===== src/rtl/ad9866_gain_sched.sv =====
// AD9866 gain write scheduler: settles RX/TX gain inputs and issues
// one-at-a-time write requests to the SPI controller.

module ad9866_gain_chan #(
  parameter int SETTLE = 16
) (
  input  logic       clk,
  input  logic       reset_n,
  input  logic [5:0] gain_in,
  input  logic       grant,
  input  logic [5:0] code,
  output logic       pending,
  output logic [5:0] stl_code
);

  localparam int CW = $clog2(SETTLE + 1);
  localparam logic [CW-1:0] SMAX = CW'(SETTLE);

  logic [5:0]    prev;
  logic [5:0]    sent;
  logic [CW-1:0] cnt;
  logic          stable;
  logic          settled;
  logic          fresh;

  always_comb begin
    stable  = (gain_in == prev);
    settled = stable && (cnt == SMAX);
    fresh   = settled && (gain_in != sent);
  end

  // The change cycle itself counts as the first constant cycle.
  always_ff @(posedge clk) begin
    if (!reset_n) begin
      prev     <= '0;
      sent     <= '0;
      cnt      <= '0;
      pending  <= 1'b1;
      stl_code <= '0;
    end else begin
      prev <= gain_in;
      if (!stable)
        cnt <= CW'(1);
      else if (cnt != SMAX)
        cnt <= cnt + CW'(1);
      if (settled)
        stl_code <= gain_in;
      if (grant) begin
        sent    <= code;
        pending <= settled && (gain_in != code);
      end else if (fresh) begin
        pending <= 1'b1;
      end
    end
  end

endmodule

module ad9866_gain_sched #(
  parameter int HOLDOFF = 128,
  parameter int SETTLE  = 16,
  parameter int TIMEOUT = 255
) (
  input  logic       clk,
  input  logic       reset_n,
  input  logic [5:0] rx_gain_in,
  input  logic [5:0] tx_gain_in,
  input  logic       sen_n,
  output logic       ext_rx_rqst,
  output logic       ext_tx_rqst,
  output logic [5:0] rx_gain,
  output logic [5:0] tx_gain,
  output logic       busy,
  output logic       rqst_timeout
);

  localparam int CMAX = (HOLDOFF > TIMEOUT) ? HOLDOFF : TIMEOUT;
  localparam int CW   = $clog2(CMAX + 1);
  localparam logic [CW-1:0] HOLD_END = CW'(HOLDOFF - 1);
  localparam logic [CW-1:0] TO_END   = CW'(TIMEOUT - 1);

  typedef enum logic [1:0] {
    S_HOLD,
    S_IDLE,
    S_REQ,
    S_XFER
  } state_t;

  state_t        state;
  state_t        state_n;
  logic [CW-1:0] cnt;
  logic [CW-1:0] cnt_n;
  logic          rx_rq_n;
  logic          tx_rq_n;
  logic [5:0]    rx_code_n;
  logic [5:0]    tx_code_n;
  logic          last_tx;
  logic          last_tx_n;
  logic          to_n;
  logic          rx_grant;
  logic          tx_grant;
  logic          rx_pend;
  logic          tx_pend;
  logic [5:0]    rx_stl;
  logic [5:0]    tx_stl;

  ad9866_gain_chan #(
    .SETTLE (SETTLE)
  ) u_rx (
    .clk      (clk),
    .reset_n  (reset_n),
    .gain_in  (rx_gain_in),
    .grant    (rx_grant),
    .code     (rx_gain),
    .pending  (rx_pend),
    .stl_code (rx_stl)
  );

  ad9866_gain_chan #(
    .SETTLE (SETTLE)
  ) u_tx (
    .clk      (clk),
    .reset_n  (reset_n),
    .gain_in  (tx_gain_in),
    .grant    (tx_grant),
    .code     (tx_gain),
    .pending  (tx_pend),
    .stl_code (tx_stl)
  );

  always_comb begin
    state_n   = state;
    cnt_n     = cnt;
    rx_rq_n   = ext_rx_rqst;
    tx_rq_n   = ext_tx_rqst;
    rx_code_n = rx_gain;
    tx_code_n = tx_gain;
    last_tx_n = last_tx;
    to_n      = rqst_timeout;
    rx_grant  = 1'b0;
    tx_grant  = 1'b0;
    unique case (state)
      S_HOLD: begin
        if (cnt == HOLD_END) begin
          state_n = S_IDLE;
          cnt_n   = '0;
        end else begin
          cnt_n = cnt + CW'(1);
        end
      end
      S_IDLE: begin
        if (sen_n && (rx_pend || tx_pend)) begin
          state_n = S_REQ;
          cnt_n   = '0;
          // Alternate when both wait; RX first after reset.
          if (rx_pend && (!tx_pend || last_tx)) begin
            rx_rq_n   = 1'b1;
            rx_code_n = rx_stl;
            last_tx_n = 1'b0;
          end else begin
            tx_rq_n   = 1'b1;
            tx_code_n = tx_stl;
            last_tx_n = 1'b1;
          end
        end
      end
      S_REQ: begin
        if (!sen_n) begin
          rx_grant = ext_rx_rqst;
          tx_grant = ext_tx_rqst;
          rx_rq_n  = 1'b0;
          tx_rq_n  = 1'b0;
          state_n  = S_XFER;
        end else if (cnt == TO_END) begin
          rx_rq_n = 1'b0;
          tx_rq_n = 1'b0;
          to_n    = 1'b1;
          state_n = S_IDLE;
          cnt_n   = '0;
        end else begin
          cnt_n = cnt + CW'(1);
        end
      end
      S_XFER: begin
        if (sen_n)
          state_n = S_IDLE;
      end
      default: begin
        state_n = S_HOLD;
        cnt_n   = '0;
      end
    endcase
  end

  always_ff @(posedge clk) begin
    if (!reset_n) begin
      state        <= S_HOLD;
      cnt          <= '0;
      ext_rx_rqst  <= 1'b0;
      ext_tx_rqst  <= 1'b0;
      rx_gain      <= '0;
      tx_gain      <= '0;
      last_tx      <= 1'b1;
      rqst_timeout <= 1'b0;
    end else begin
      state        <= state_n;
      cnt          <= cnt_n;
      ext_rx_rqst  <= rx_rq_n;
      ext_tx_rqst  <= tx_rq_n;
      rx_gain      <= rx_code_n;
      tx_gain      <= tx_code_n;
      last_tx      <= last_tx_n;
      rqst_timeout <= to_n;
    end
  end

  assign busy = (state != S_IDLE);

endmodule

===== config.mk =====
export PLATFORM = asap7
export DESIGN_NAME = ad9866_gain_sched
export DESIGN_NICKNAME = d
export VERILOG_FILES = /design/src/rtl/ad9866_gain_sched.sv
export SDC_FILE = /design/constraint.sdc
export NUM_CORES = 1
export LEC_CHECK = 0
export BUFFER_PORTS_ARGS = -buffer_cell BUFx4_ASAP7_75t_R
export CORE_ASPECT_RATIO = 1.2
export CORE_UTILIZATION = 40
export CORNER = TC
export CTS_BUF_LIST = BUFx4_ASAP7_75t_R BUFx8_ASAP7_75t_R
export CTS_CLUSTER_DIAMETER = 5
export DETAILED_ROUTE_END_ITERATION = 10
export PLACE_DENSITY = 0.57
export RECOVER_POWER = 25
export SYNTH_ARGS = -nofsm -noshare
export SYNTH_HDL_FRONTEND = slang
export SYNTH_SLANG_ARGS = --single-unit

===== constraint.sdc =====
# times in ps, capacitances in fF
create_clock -name clk -period 837 [get_ports clk]
set_clock_uncertainty 20 [all_clocks]
set_input_delay 167.4 -clock clk [delete_from_list [all_inputs] [get_ports clk]]
set_output_delay 167.4 -clock clk [all_outputs]
set_load 2 [all_outputs]

; ---- Word level (Yosys, flattened, before mapping)
; Cells that the tools add are included.
[totals]
output_inout_bits = 16
ff_bits = 74
input_bits = 15
[op_classes]
add_sub_neg = 3
muxes = 32
n_eq_ne = 25
bitwise_logic = 1
n_reduce_logical = 26
[ops]
columns = operator, count
row1 = 2-to-1 mux 8 bit, 4
row2 = != test 6 bit, 4
row3 = one-hot mux 8 bit (3 select lines), 1
row4 = 2-to-1 mux 1 bit, 19
row5 = "!= test 2 bit, second input constant", 8
row6 = == test 6 bit, 2
row7 = AND reduction 3 bit, 4
row8 = AND reduction 4 bit, 3
row9 = "adder 5 x 1 -> 5 bit, second input constant", 2
row10 = "== test 5 bit, second input constant", 2
row11 = 2-to-1 mux 2 bit, 5
row12 = "!= test 5 bit, second input constant", 2
row13 = "adder 8 x 1 -> 8 bit, second input constant", 1
row14 = "== test 8 x 7 -> 1 bit, second input constant", 1
row15 = "== test 8 bit, second input constant", 1
row16 = logical AND 1 bit, 8
row17 = one-hot mux 2 bit (4 select lines), 1
row18 = AND reduction 2 bit, 3
row19 = nonzero test 2 bit, 3
row20 = "== test 2 bit, second input constant", 2
row21 = one-hot mux 1 bit (2 select lines), 2
row22 = "!= test 3 bit, second input constant", 1
row23 = nonzero test 3 bit, 1
row24 = "== test 2 x 1 -> 1 bit, second input constant", 1
row25 = 5 further kinds, 6

; ---- Logic depth before layout (Yosys ltp)
; Gate-level depths: netlist of run 1.
[logic_depth]
ltp_word = 6
ltp_mapped = 7

; ---- By module
; Synthesis of run 1 repeated with hierarchy kept, for this count alone.
[hier_totals]
cells_unflattened = 401
area_unflattened_um2 = 53.261
[by_module_without_submodules]
columns = mod, area_per_inst_um2, n_inst, cells_each, seq_area_each_um2
row1 = ad9866_gain_chan, 16.898, 2, 120, 6.998
row2 = ad9866_gain_sched, 19.464, 1, 161, 7.582

; ---- Worst setup path after synthesis of run 1
; Ideal clock, no wire load.
[synth_timing]
path_kind = input to register
start = input rx_gain_in[1]
end = register u_rx.pending
arrival_ps = 350.7
path_stages = 6
n_path_buf = 1
path_slack_ps = 446.7
required_ps = 797.4
path_cell_list = XNOR2x1 OR5x1 OR3x2 BUFx12f OAI21x1 AO211x2
[synth_between]
elab_chain_cells = 4
word_cells_on_any_way = 8
cone_classes = eq/ne (3) / mux (1) / reduce/logical (4)
[synth_rtl]
columns = item, line_no
row1 = "start, declared", 66  ; input logic [5:0] rx_gain_in,
row2 = == test 6 bit, 27  ; stable = (gain_in == prev);
row3 = logical AND 1 bit, 28  ; settled = stable && (cnt == SMAX);
row4 = "logical AND 1 bit, on equally long branches", "50, 29"
row5 = 2-to-1 mux 1 bit or nonzero test 2 bit (tied branches), -
row6 = "end signal, assigned", 50  ; pending <= settled && (gain_in != code);
row7 = "end, declared", 12  ; output logic pending,
; Parallel ways exist; a longest one is shown, timed or not.
; A chain may end at the register's enable or synchronous reset.

; ---- Worst setup path after layout of run 1
[layout_timing]
start = register state[0]
end = output busy
[layout_between]
elab_chain_cells = 1
[layout_rtl]
columns = item, line_no
row1 = "start, declared", 89  ; state_t state;
row2 = "start signal, assigned", 206  ; state <= state_n;
row3 = != test 2 x 1 -> 1 bit, 217  ; assign busy = (state != S_IDLE);
row4 = "end, declared", 73  ; output logic busy,
; No other way between the ends.

==> results of run 1 <==
## synth_stat cells, types with 3 or more instances
library cell  number
AND3x1            16
NAND2x1           43
INVx1             35
DFFHQNx1          74
XNOR2x2            3
AND2x2            28
XOR2x2            33
AO21x1             3
OA21x2             9
OR5x1              3
AOI21x1            5
OA211x2           39
OR3x1             13
NOR2x1             3
XNOR2x1            3
OAI21x1           10
BUFx2             12
OR4x1              5
OR2x2              6
AND4x1             6
## final cells by class
class                           instances  area (sq um)  share of cell area
Clock inverter                          2        0.1166            0.002026
Clock buffer                           14         1.648             0.02861
Multi-Input combinational cell        243         26.94              0.4680
Tap cell                               90         2.624             0.04558
Inverter                               37         1.662             0.02887
Timing Repair Buffer                   30         3.003             0.05217
Sequential cell                        74         21.58              0.3748
## logic make-up after synthesis
kind of cell | count (synthesis) | synth area share
buffers and inverters | 52 | 0.05776
and+or+nand+nor | 129 | 0.2296
AOI/OAI and AO/OA | 75 | 0.1713
xor gates and xnor gates | 39 | 0.1223
DFF | 74 | 0.4190
## power by group
part           internal, mW  leakage (nW)  switching (mW)
sequential            0.105          16.3         0.00129
clock                0.0360          2.13          0.0354
combinational       0.00760          35.1         0.00595
## per-stage QoR
step                setup slack, ps  power [mW]  cell area (sq um)  hold WS, ps
floorplan                     446.7      0.1206              51.50        44.32
global placement              412.7      0.1243              55.87        45.74
detailed placement            410.9      0.1244              55.87        45.99
CTS                           405.5      0.1929              57.63        46.13
global route                  396.0      0.1970              57.58        49.00
finish                        407.1      0.1913              57.58        45.72
## worst max-delay path, cell delays in order, from the launching register on
cell	delay, ps
DFFHQNx1	78
INVx2	25
AND2x2	32
INVx3	15
BUFx4	30
## sequential cells by signal, summed over array words and instances (netlist names), 2 cells and up
signal and flops:
u_tx.sent 6, u_tx.cnt 5, u_tx.stl_code 6, u_rx.sent 6, u_rx.cnt 5, u_rx.prev 6
cnt 8, tx_gain 6, state 2, u_tx.prev 6, u_rx.stl_code 6, rx_gain 6
## per-layer routing
| metal | global-route usage | share of wire | vias to the layer above |
|---|---|---|---|
| M1 | - | - | 1302 |
| M2 | 0.1422 | 0.45 | 1795 |
| M3 | 0.1140 | 0.46 | 93 |
| M4 | 0.01897 | 0.050 | 29 |
| M5 | 0.02782 | 0.034 | 0 |
| M6 | 0 | 0 | 0 |
| M7 | 0 | 0 | - |
## path summary, 6_finish.rpt
check,slack (ps),cells past startpoint,end
worst max-delay path,407,4,busy
worst min-delay path,46,2,cnt[6]
worst max register to register,515,6,tx_gain[2]
worst min register to register,46,2,cnt[6]
==> metrics.txt, run 1 <==
result of the run=finished clean; Worst R2R Start=state[0]; final standard cell utilization of the core=0.4595; library cell with the largest summed area after synthesis=DFFHQNx1; root buffer selected by CTS=BUFx4; endpoint class of the critical path=primary output; Post-Syn Instances=369; Non-Filler Instances=490; sequential cell area fraction in the yosys report=0.4190; Skew-Pair Late Insertion Delay=63 ps; total grt overflow=0; number of buffers between clock root and the deepest sink=2; cell area after synthesis=51.50 sq um; Pre-Repair DR Iteration Count=4; total of max-cap violations=0; Initial Utilization=0.4109; Crit Path Max Fanout=8; Power per Cell Area=3322 mW/mm^2; top library cells by usage in the layout, fill and taps aside=DFFHQNx1, NAND2x1, OA211x2, BUFx4, INVx1; kind of critical path=reg2out; clock slew at reported path FFs=about 22 ps; Final Slew Violations=0; setup tns final=0 ps; average cell area after synthesis=0.1396 sq um; RSZ-0062 raised after global routing=false; violation count after the first detailed-route iteration=77; number of port buffers=30; routed length on M2=385 um; area of the core=125.3 sq um; ys flop type=DFFHQNx1; Post-DP HPWL=581.1 um; Least-Margin Pin Slew=roughly 200 ps; Vert. Die Dim=14.43 um; global-route wire length before repair=1415 um; crit path launch=state[0]; via count of the first global-routing pass=3102; CTS Hold Bufs=0; cells taking the most area after synthesis=DFFHQNx1, XOR2x2, OA211x2; proportion of register bits with asynchronous set or reset after synthesis=0; Relative slew margins=0.3760; FILL cells=between 600 and 700; YS warnings=1; clock tree from TritonCTS=built; # placed instances=between 400 and 500; Post-CTS Setup Repair Bufs=0; flops & latches, synth=74; residual antenna-violating net count after detailed routing=0; I/O Pins=31; maximum clock frequency=2.326 GHz; worst hold path class=reg2reg; overall die area=178.3 sq um; final critical-path share of the clock period=0.5136; number of endpoints with negative hold slack in the final report=0; number of buffers added by the clock tree synthesis step=9; total length of routed M3 wires=just under 400 um; largest net degree at the start of global routing=61; Tot GR Track Use=0.06162; area growth from synthesis to final layout=11.81%; number of levels in the clock H-tree=3; final setup violation count=0; final layout net count=410; row cnt=45; detailed-route DRC error count=0; post-cts gate resize count=0; M4 WL post-DR=43 um; startpoint type of the worst setup path=register; data arrival time of the critical path=242 ps; net count after synthesis=~380; required time of the critical path=approximately 650 ps; fraction of final layout cells with drive strength greater than 1=0.4225; most common cell after layout, fill and taps aside=DFFHQNx1; via density per instance=6.569; wire length after detailed routing=between 800 and 900 um; antenna diode count=0; total via count in the routed design=~3200; Yosys cell types=34; post-layout min period=429.9 ps; die boundary width=about 12 um; share of the synthesized area in the top cell type=0.4190; Min-Delay Startpoint=cnt[6]; average detailed-routed wire length per instance=1.749 um; leakage power summed over all cells=53.49 nW; global placer's final weighted congestion=~0.50; TritonCTS Sinks=74; worst ir drop on vdd=between 0.0009 and 0.001 V
(Power assumes the default switching activity.)
==> run 2, diff against run 1 <==
--- a/config.mk
+++ b/config.mk
@@ -5,6 +5,7 @@
 export SDC_FILE = /design/constraint.sdc
 export NUM_CORES = 1
 export LEC_CHECK = 0
+export ABC_AREA = 1
 export BUFFER_PORTS_ARGS = -buffer_cell BUFx4_ASAP7_75t_R
 export CORE_ASPECT_RATIO = 1.2
 export CORE_UTILIZATION = 40
==> constraint.sdc (replaced) <==
# times in ps, capacitances in fF
create_clock -name clk -period 420 [get_ports clk]
set_clock_uncertainty 20 [all_clocks]
set_input_delay 84 -clock clk [delete_from_list [all_inputs] [get_ports clk]]
set_output_delay 84 -clock clk [all_outputs]
set_load 2 [all_outputs]
==> metrics.txt, run 2 <==
result of the run=finished clean; average cell area after synthesis=0.1379 sq um; top library cells by usage in the layout, fill and taps aside=DFFHQNx1, NAND2x1, BUFx4; number of buffers between clock root and the deepest sink=2; average detailed-routed wire length per instance=1.644 um; most common cell after layout, fill and taps aside=DFFHQNx1; setup tns final=0 ps; RSZ-0062 raised after global routing=false; leakage power summed over all cells=56.35 nW; final critical-path share of the clock period=0.8006; post-layout min period=336.2 ps; library cell with the largest summed area after synthesis=DFFHQNx1; Vert. Die Dim=14.82 um; Yosys cell types=30; detailed-route DRC error count=0; worst reg2reg path depth=7; flops & latches, synth=74; Power per Cell Area=6508 mW/mm^2; Pre-Repair DR Iteration Count=3; total via count in the routed design=3217; Final Slew Violations=0; via count of the first global-routing pass=3199; Largest register FFs=8; number of buffers added by the clock tree synthesis step=9; endpoint class of the critical path=primary output; Post-DP HPWL=around 620 um; global-route wire length before repair=1464 um; Reg-to-Reg End=u_rx.pending; ys flop type=DFFHQNx1; CTS Hold Bufs=0; Least-Margin Pin Slew=160.8 ps; number of port buffers=30; Non-Filler Instances=between 500 and 600; residual antenna-violating net count after detailed routing=0; power share of the combinational group=0.088; clock slew at reported path FFs=23 ps; via density per instance=6.116; Worst R2R Start=state[0]; Skew-Pair Late Insertion Delay=62 ps; internal power component=0.3098 mW; fraction of final layout cells with drive strength greater than 1=0.3634; Initial Utilization=0.4056; antenna diode count=0; FF-to-FF setup slack=106 ps; die boundary width=12.68 um; Switching Power=0.08960 mW; Min-Delay Startpoint=rx_gain_in[1]; final layout net count=between 400 and 500; clock tree from TritonCTS=built; largest net degree at the start of global routing=33; required time of the critical path=316 ps; violation count after the first detailed-route iteration=66; root buffer selected by CTS=BUFx4; Largest Register=cnt; wire length after detailed routing=865 um; capture endpoint of the worst hold path=u_rx.prev[1]; I/O Pins=31; number of levels in the clock H-tree=3; Post-Syn Instances=approximately 400; data arrival time of the critical path=232 ps; number of endpoints with negative hold slack in the final report=0; total of max-cap violations=0; TritonCTS Sinks=74; total grt overflow=0; overall die area=187.8 sq um; cell area after synthesis=54.75 sq um; leading cell type by number of instances after synthesis=DFFHQNx1; YS warnings=1; cells taking the most area after synthesis=DFFHQNx1, NAND2x1, AOI21x1; fraction of power spent switching nets=0.2243; final setup violation count=0; net count after synthesis=between 400 and 500; post-cts gate resize count=0; global placer's final weighted congestion=0.4958; maximum clock frequency=2.974 GHz; Post-CTS Setup Repair Bufs=0; kind of critical path=reg2out; most used standard cells in the synthesized netlist=DFFHQNx1, NAND2x1, INVx1, AOI21x1, NOR2x1; share of the synthesized area in the top cell type=0.3941; Crit Path Max Fanout=5; Relative slew margins=0.4974; sequential cell area fraction in the yosys report=0.3941; share of total power in the clock network=0.383; proportion of register bits with asynchronous set or reset after synthesis=0; worst hold path class=in2reg; row cnt=47; startpoint type of the worst setup path=register; Flop pwr share=0.529; # placed instances=510; area growth from synthesis to final layout=12.12%; Tot GR Track Use=0.06037; number of cells on the worst hold path=2; worst ir drop on vdd=around 0.0021 V; area of the core=135.0 sq um
run 2: cell count changes in the layout (fill, tap and decap cells not counted), sizes merged, moves of 10 or more:
cell,previous run,this run
AND2,28,18
AO21,3,20
XOR2,33,18
AOI21,5,32
XNOR2,6,23
OA211,39,14
NOR2,3,34
run 2: per-stage QoR:
stage | util | instance area (sq um) | total power, mW | hold WS (ps) | setup WS, ps
4_1_cts | 0.4557 | 61.51 | 0.4022 | 30.98 | 80.92
2_1_floorplan | - | 54.75 | 0.2474 | 33.33 | 154.6
3_5_place_dp | 0.4412 | 59.56 | 0.2557 | 35.00 | 97.92
6_report | 0.4547 | 61.38 | 0.3995 | 32.84 | 83.75
5_1_grt | 0.4547 | 61.38 | 0.4094 | 29.56 | 73.49
3_3_place_gp | 0.4412 | 59.56 | 0.2555 | 34.42 | 99.43
run 2: worst max-delay path by stage:
stage / from / endpoint / slack, ps / depth (start not counted)
after floorplan: tx_gain_in[4] / u_tx.stl_code[1] / 155 / 7
after global placement: tx_gain_in[1] / u_tx.pending / 99 / 9
after detailed placement: tx_gain_in[1] / u_tx.pending / 98 / 9
after CTS: state[1] / busy / 81 / 4
after global routing: state[1] / busy / 73 / 4
final: state[1] / busy / 84 / 4
run 2: logic make-up after synthesis:
kind of cell           Yosys count  synth area share
buffers and inverters           56           0.06099
flip-flops                      74            0.3941
AO/OA/AOI/OAI                   95            0.1880
XOR/XNOR                        41            0.1201
AND/OR/NAND/NOR                131            0.2368
run 2: layer usage:
metal	share of wire	track usage	wire (um)
M2	0.43	0.1351	375
M6	0	0	0
M4	0.043	0.01905	37
M3	0.49	0.1185	424
M5	0.031	0.02177	27
M7	0	0	0
run 2: power by group through the flow:
stage	Sequential [mW]	Clock [mW]	Combinational (mW)
finish	0.211	0.153	0.0352
global route	0.211	0.161	0.0370
CTS	0.211	0.155	0.0358
detailed placement	0.220	0	0.0357
global placement	0.220	0	0.0356
floorplan	0.220	0	0.0277
run 2: final cells by class:
cell class | instances | area [sq um]
Clock inverter | 1 | 0.05832
Fill cell | 687 | 73.61
Sequential cell | 74 | 21.58
Tap cell | 94 | 2.741
Clock buffer | 15 | 1.895
Timing Repair Buffer | 31 | 3.106
Multi-Input combinational cell | 267 | 29.83
Inverter | 44 | 2.172
run 2: worst max-delay path, cell delays in order (launching register included):
cell	delay, ps
DFFHQNx1	80
INVx4	22
NOR2x2	20
INVx5	18
BUFx4	28
==> run 3, diff against run 2 <==
==> constraint.sdc (replaced) <==
# times in ps, capacitances in fF
create_clock -name clk -period 330 [get_ports clk]
set_clock_uncertainty 20 [all_clocks]
set_input_delay 66 -clock clk [delete_from_list [all_inputs] [get_ports clk]]
set_output_delay 66 -clock clk [all_outputs]
set_load 2 [all_outputs]
==> metrics.txt, run 3 (synthesis gave the netlist of run 2 again) <==
setup tns final=0 ps; startpoint type of the worst setup path=register; top library cells by usage in the layout, fill and taps aside=DFFHQNx1, NAND2x1, BUFx4; wire length after detailed routing=roughly 860 um; Least-Margin Pin Slew=114.8 ps; crit path launch=state[0]; Tot GR Track Use=0.06058; required time of the critical path=244 ps; I/O Pins=31; Power per Cell Area=~8000 mW/mm^2; kind of critical path=reg2out; residual antenna-violating net count after detailed routing=0; leakage power summed over all cells=57.11 nW; total via count in the routed design=3225; global-route wire length before repair=1456 um; number of buffers added by the clock tree synthesis step=9; final critical-path share of the clock period=0.9678; final standard cell utilization of the core=0.4561; fraction of final layout cells with drive strength greater than 1=0.3730; row cnt=47; result of the run=finished clean; final layout net count=between 400 and 500; most common cell after layout, fill and taps aside=DFFHQNx1; number of cells on the worst hold path=2; post-layout min period=319.4 ps; Crit Path Max Fanout=7; Worst R2R Start=state[0]; final setup violation count=0; overall die area=187.8 sq um; area growth from synthesis to final layout=12.46%; largest net degree at the start of global routing=33; number of endpoints with negative hold slack in the final report=0; area of the core=135.0 sq um; clock slew at reported path FFs=24 ps; die boundary width=12.68 um; via count of the first global-routing pass=3150; worst reg2reg path depth=7; Largest register FFs=8; FF-to-FF setup slack=58 ps; Initial Utilization=0.4056; number of port buffers=30; worst ir drop on vdd=0.002415 V; total grt overflow=0; Final Slew Violations=0; Vert. Die Dim=14.82 um; number of buffers between clock root and the deepest sink=2; Reg-to-Reg End=cnt[3]; Relative slew margins=0.6414; root buffer selected by CTS=BUFx4; worst hold path class=in2reg; detailed-route DRC error count=0; number of levels in the clock H-tree=3; violation count after the first detailed-route iteration=53; clock tree from TritonCTS=built; TritonCTS Sinks=74; Post-DP HPWL=around 630 um; capturing element of the worst setup path=busy; Post-CTS Setup Repair Bufs=0; total of max-cap violations=0; RSZ-0062 raised after global routing=false; total placed instance area=between 50 and 60 sq um; average detailed-routed wire length per instance=1.627 um; Finished Cell Area=61.57 sq um; Pre-Repair DR Iteration Count=2; global placer's final weighted congestion=between 0.5 and 0.6; antenna diode count=0; via density per instance=6.073; endpoint class of the critical path=primary output; data arrival time of the critical path=approximately 230 ps; maximum clock frequency=3.131 GHz; Skew-Pair Late Insertion Delay=63 ps; Largest Register=cnt
## run 3: per-stage QoR
stage	instances	power (mW)	hold WS, ps	setup WS (ps)
final	531	0.4894	14.28	10.63
after global routing	531	0.5039	9.586	1.827
after CTS	531	0.4943	12.38	7.554
after detailed placement	515	0.3258	34.94	38.68
after global placement	515	0.3258	34.58	41.02
after floorplan	397	0.3148	33.33	64.92
## run 3: layout make-up
cell class                      count  area [sq um]
Fill cell                         685         73.42
Multi-Input combinational cell    267         29.70
Clock inverter                      2        0.1312
Inverter                           44         2.202
Sequential cell                    74         21.59
Tap cell                           94         2.741
Timing Repair Buffer               36         3.630
Clock buffer                       14         1.575
## run 3: power by group
group	switching [mW]	leakage (nW)	internal (mW)
clock network	0.0884	2.04	0.0869
logic	0.0219	38.7	0.0233
registers	0.00257	16.4	0.266
total	0.113	57.1	0.376
## run 3: how the worst min path moves through the flow
stage	startpoint	slack, ps	to
floorplan	u_tx.sent[0]	33	u_tx.sent[0]
global placement	u_rx.sent[4]	35	u_rx.sent[4]
detailed placement	u_tx.sent[2]	35	u_tx.sent[2]
CTS	tx_gain_in[5]	12	u_tx.prev[5]
global route	rx_gain_in[0]	10	u_rx.prev[0]
finish	tx_gain_in[5]	14	u_tx.prev[5]
## run 3: metal layers
layer,wire length [um],GRT usage,up-vias
M1,-,-,1353
M2,369,0.1347,1737
M3,404,0.1144,96
M4,46,0.01884,39
M5,43,0.02910,0
M6,0,0,0
M7,0,0,-
## run 3: worst max-delay path, cell delays in order (launching register included)
cell	delay, ps
DFFHQNx1	86
NOR2x2	34
INVx5	19
BUFx4	29
## run 3: timing repair
| item | CTS | global route |
|---|---|---|
| hold buffers | 0 | 0 |
| resized for setup | 0 | 1 |
| endpoints found under the setup margin | 0 | 1 |
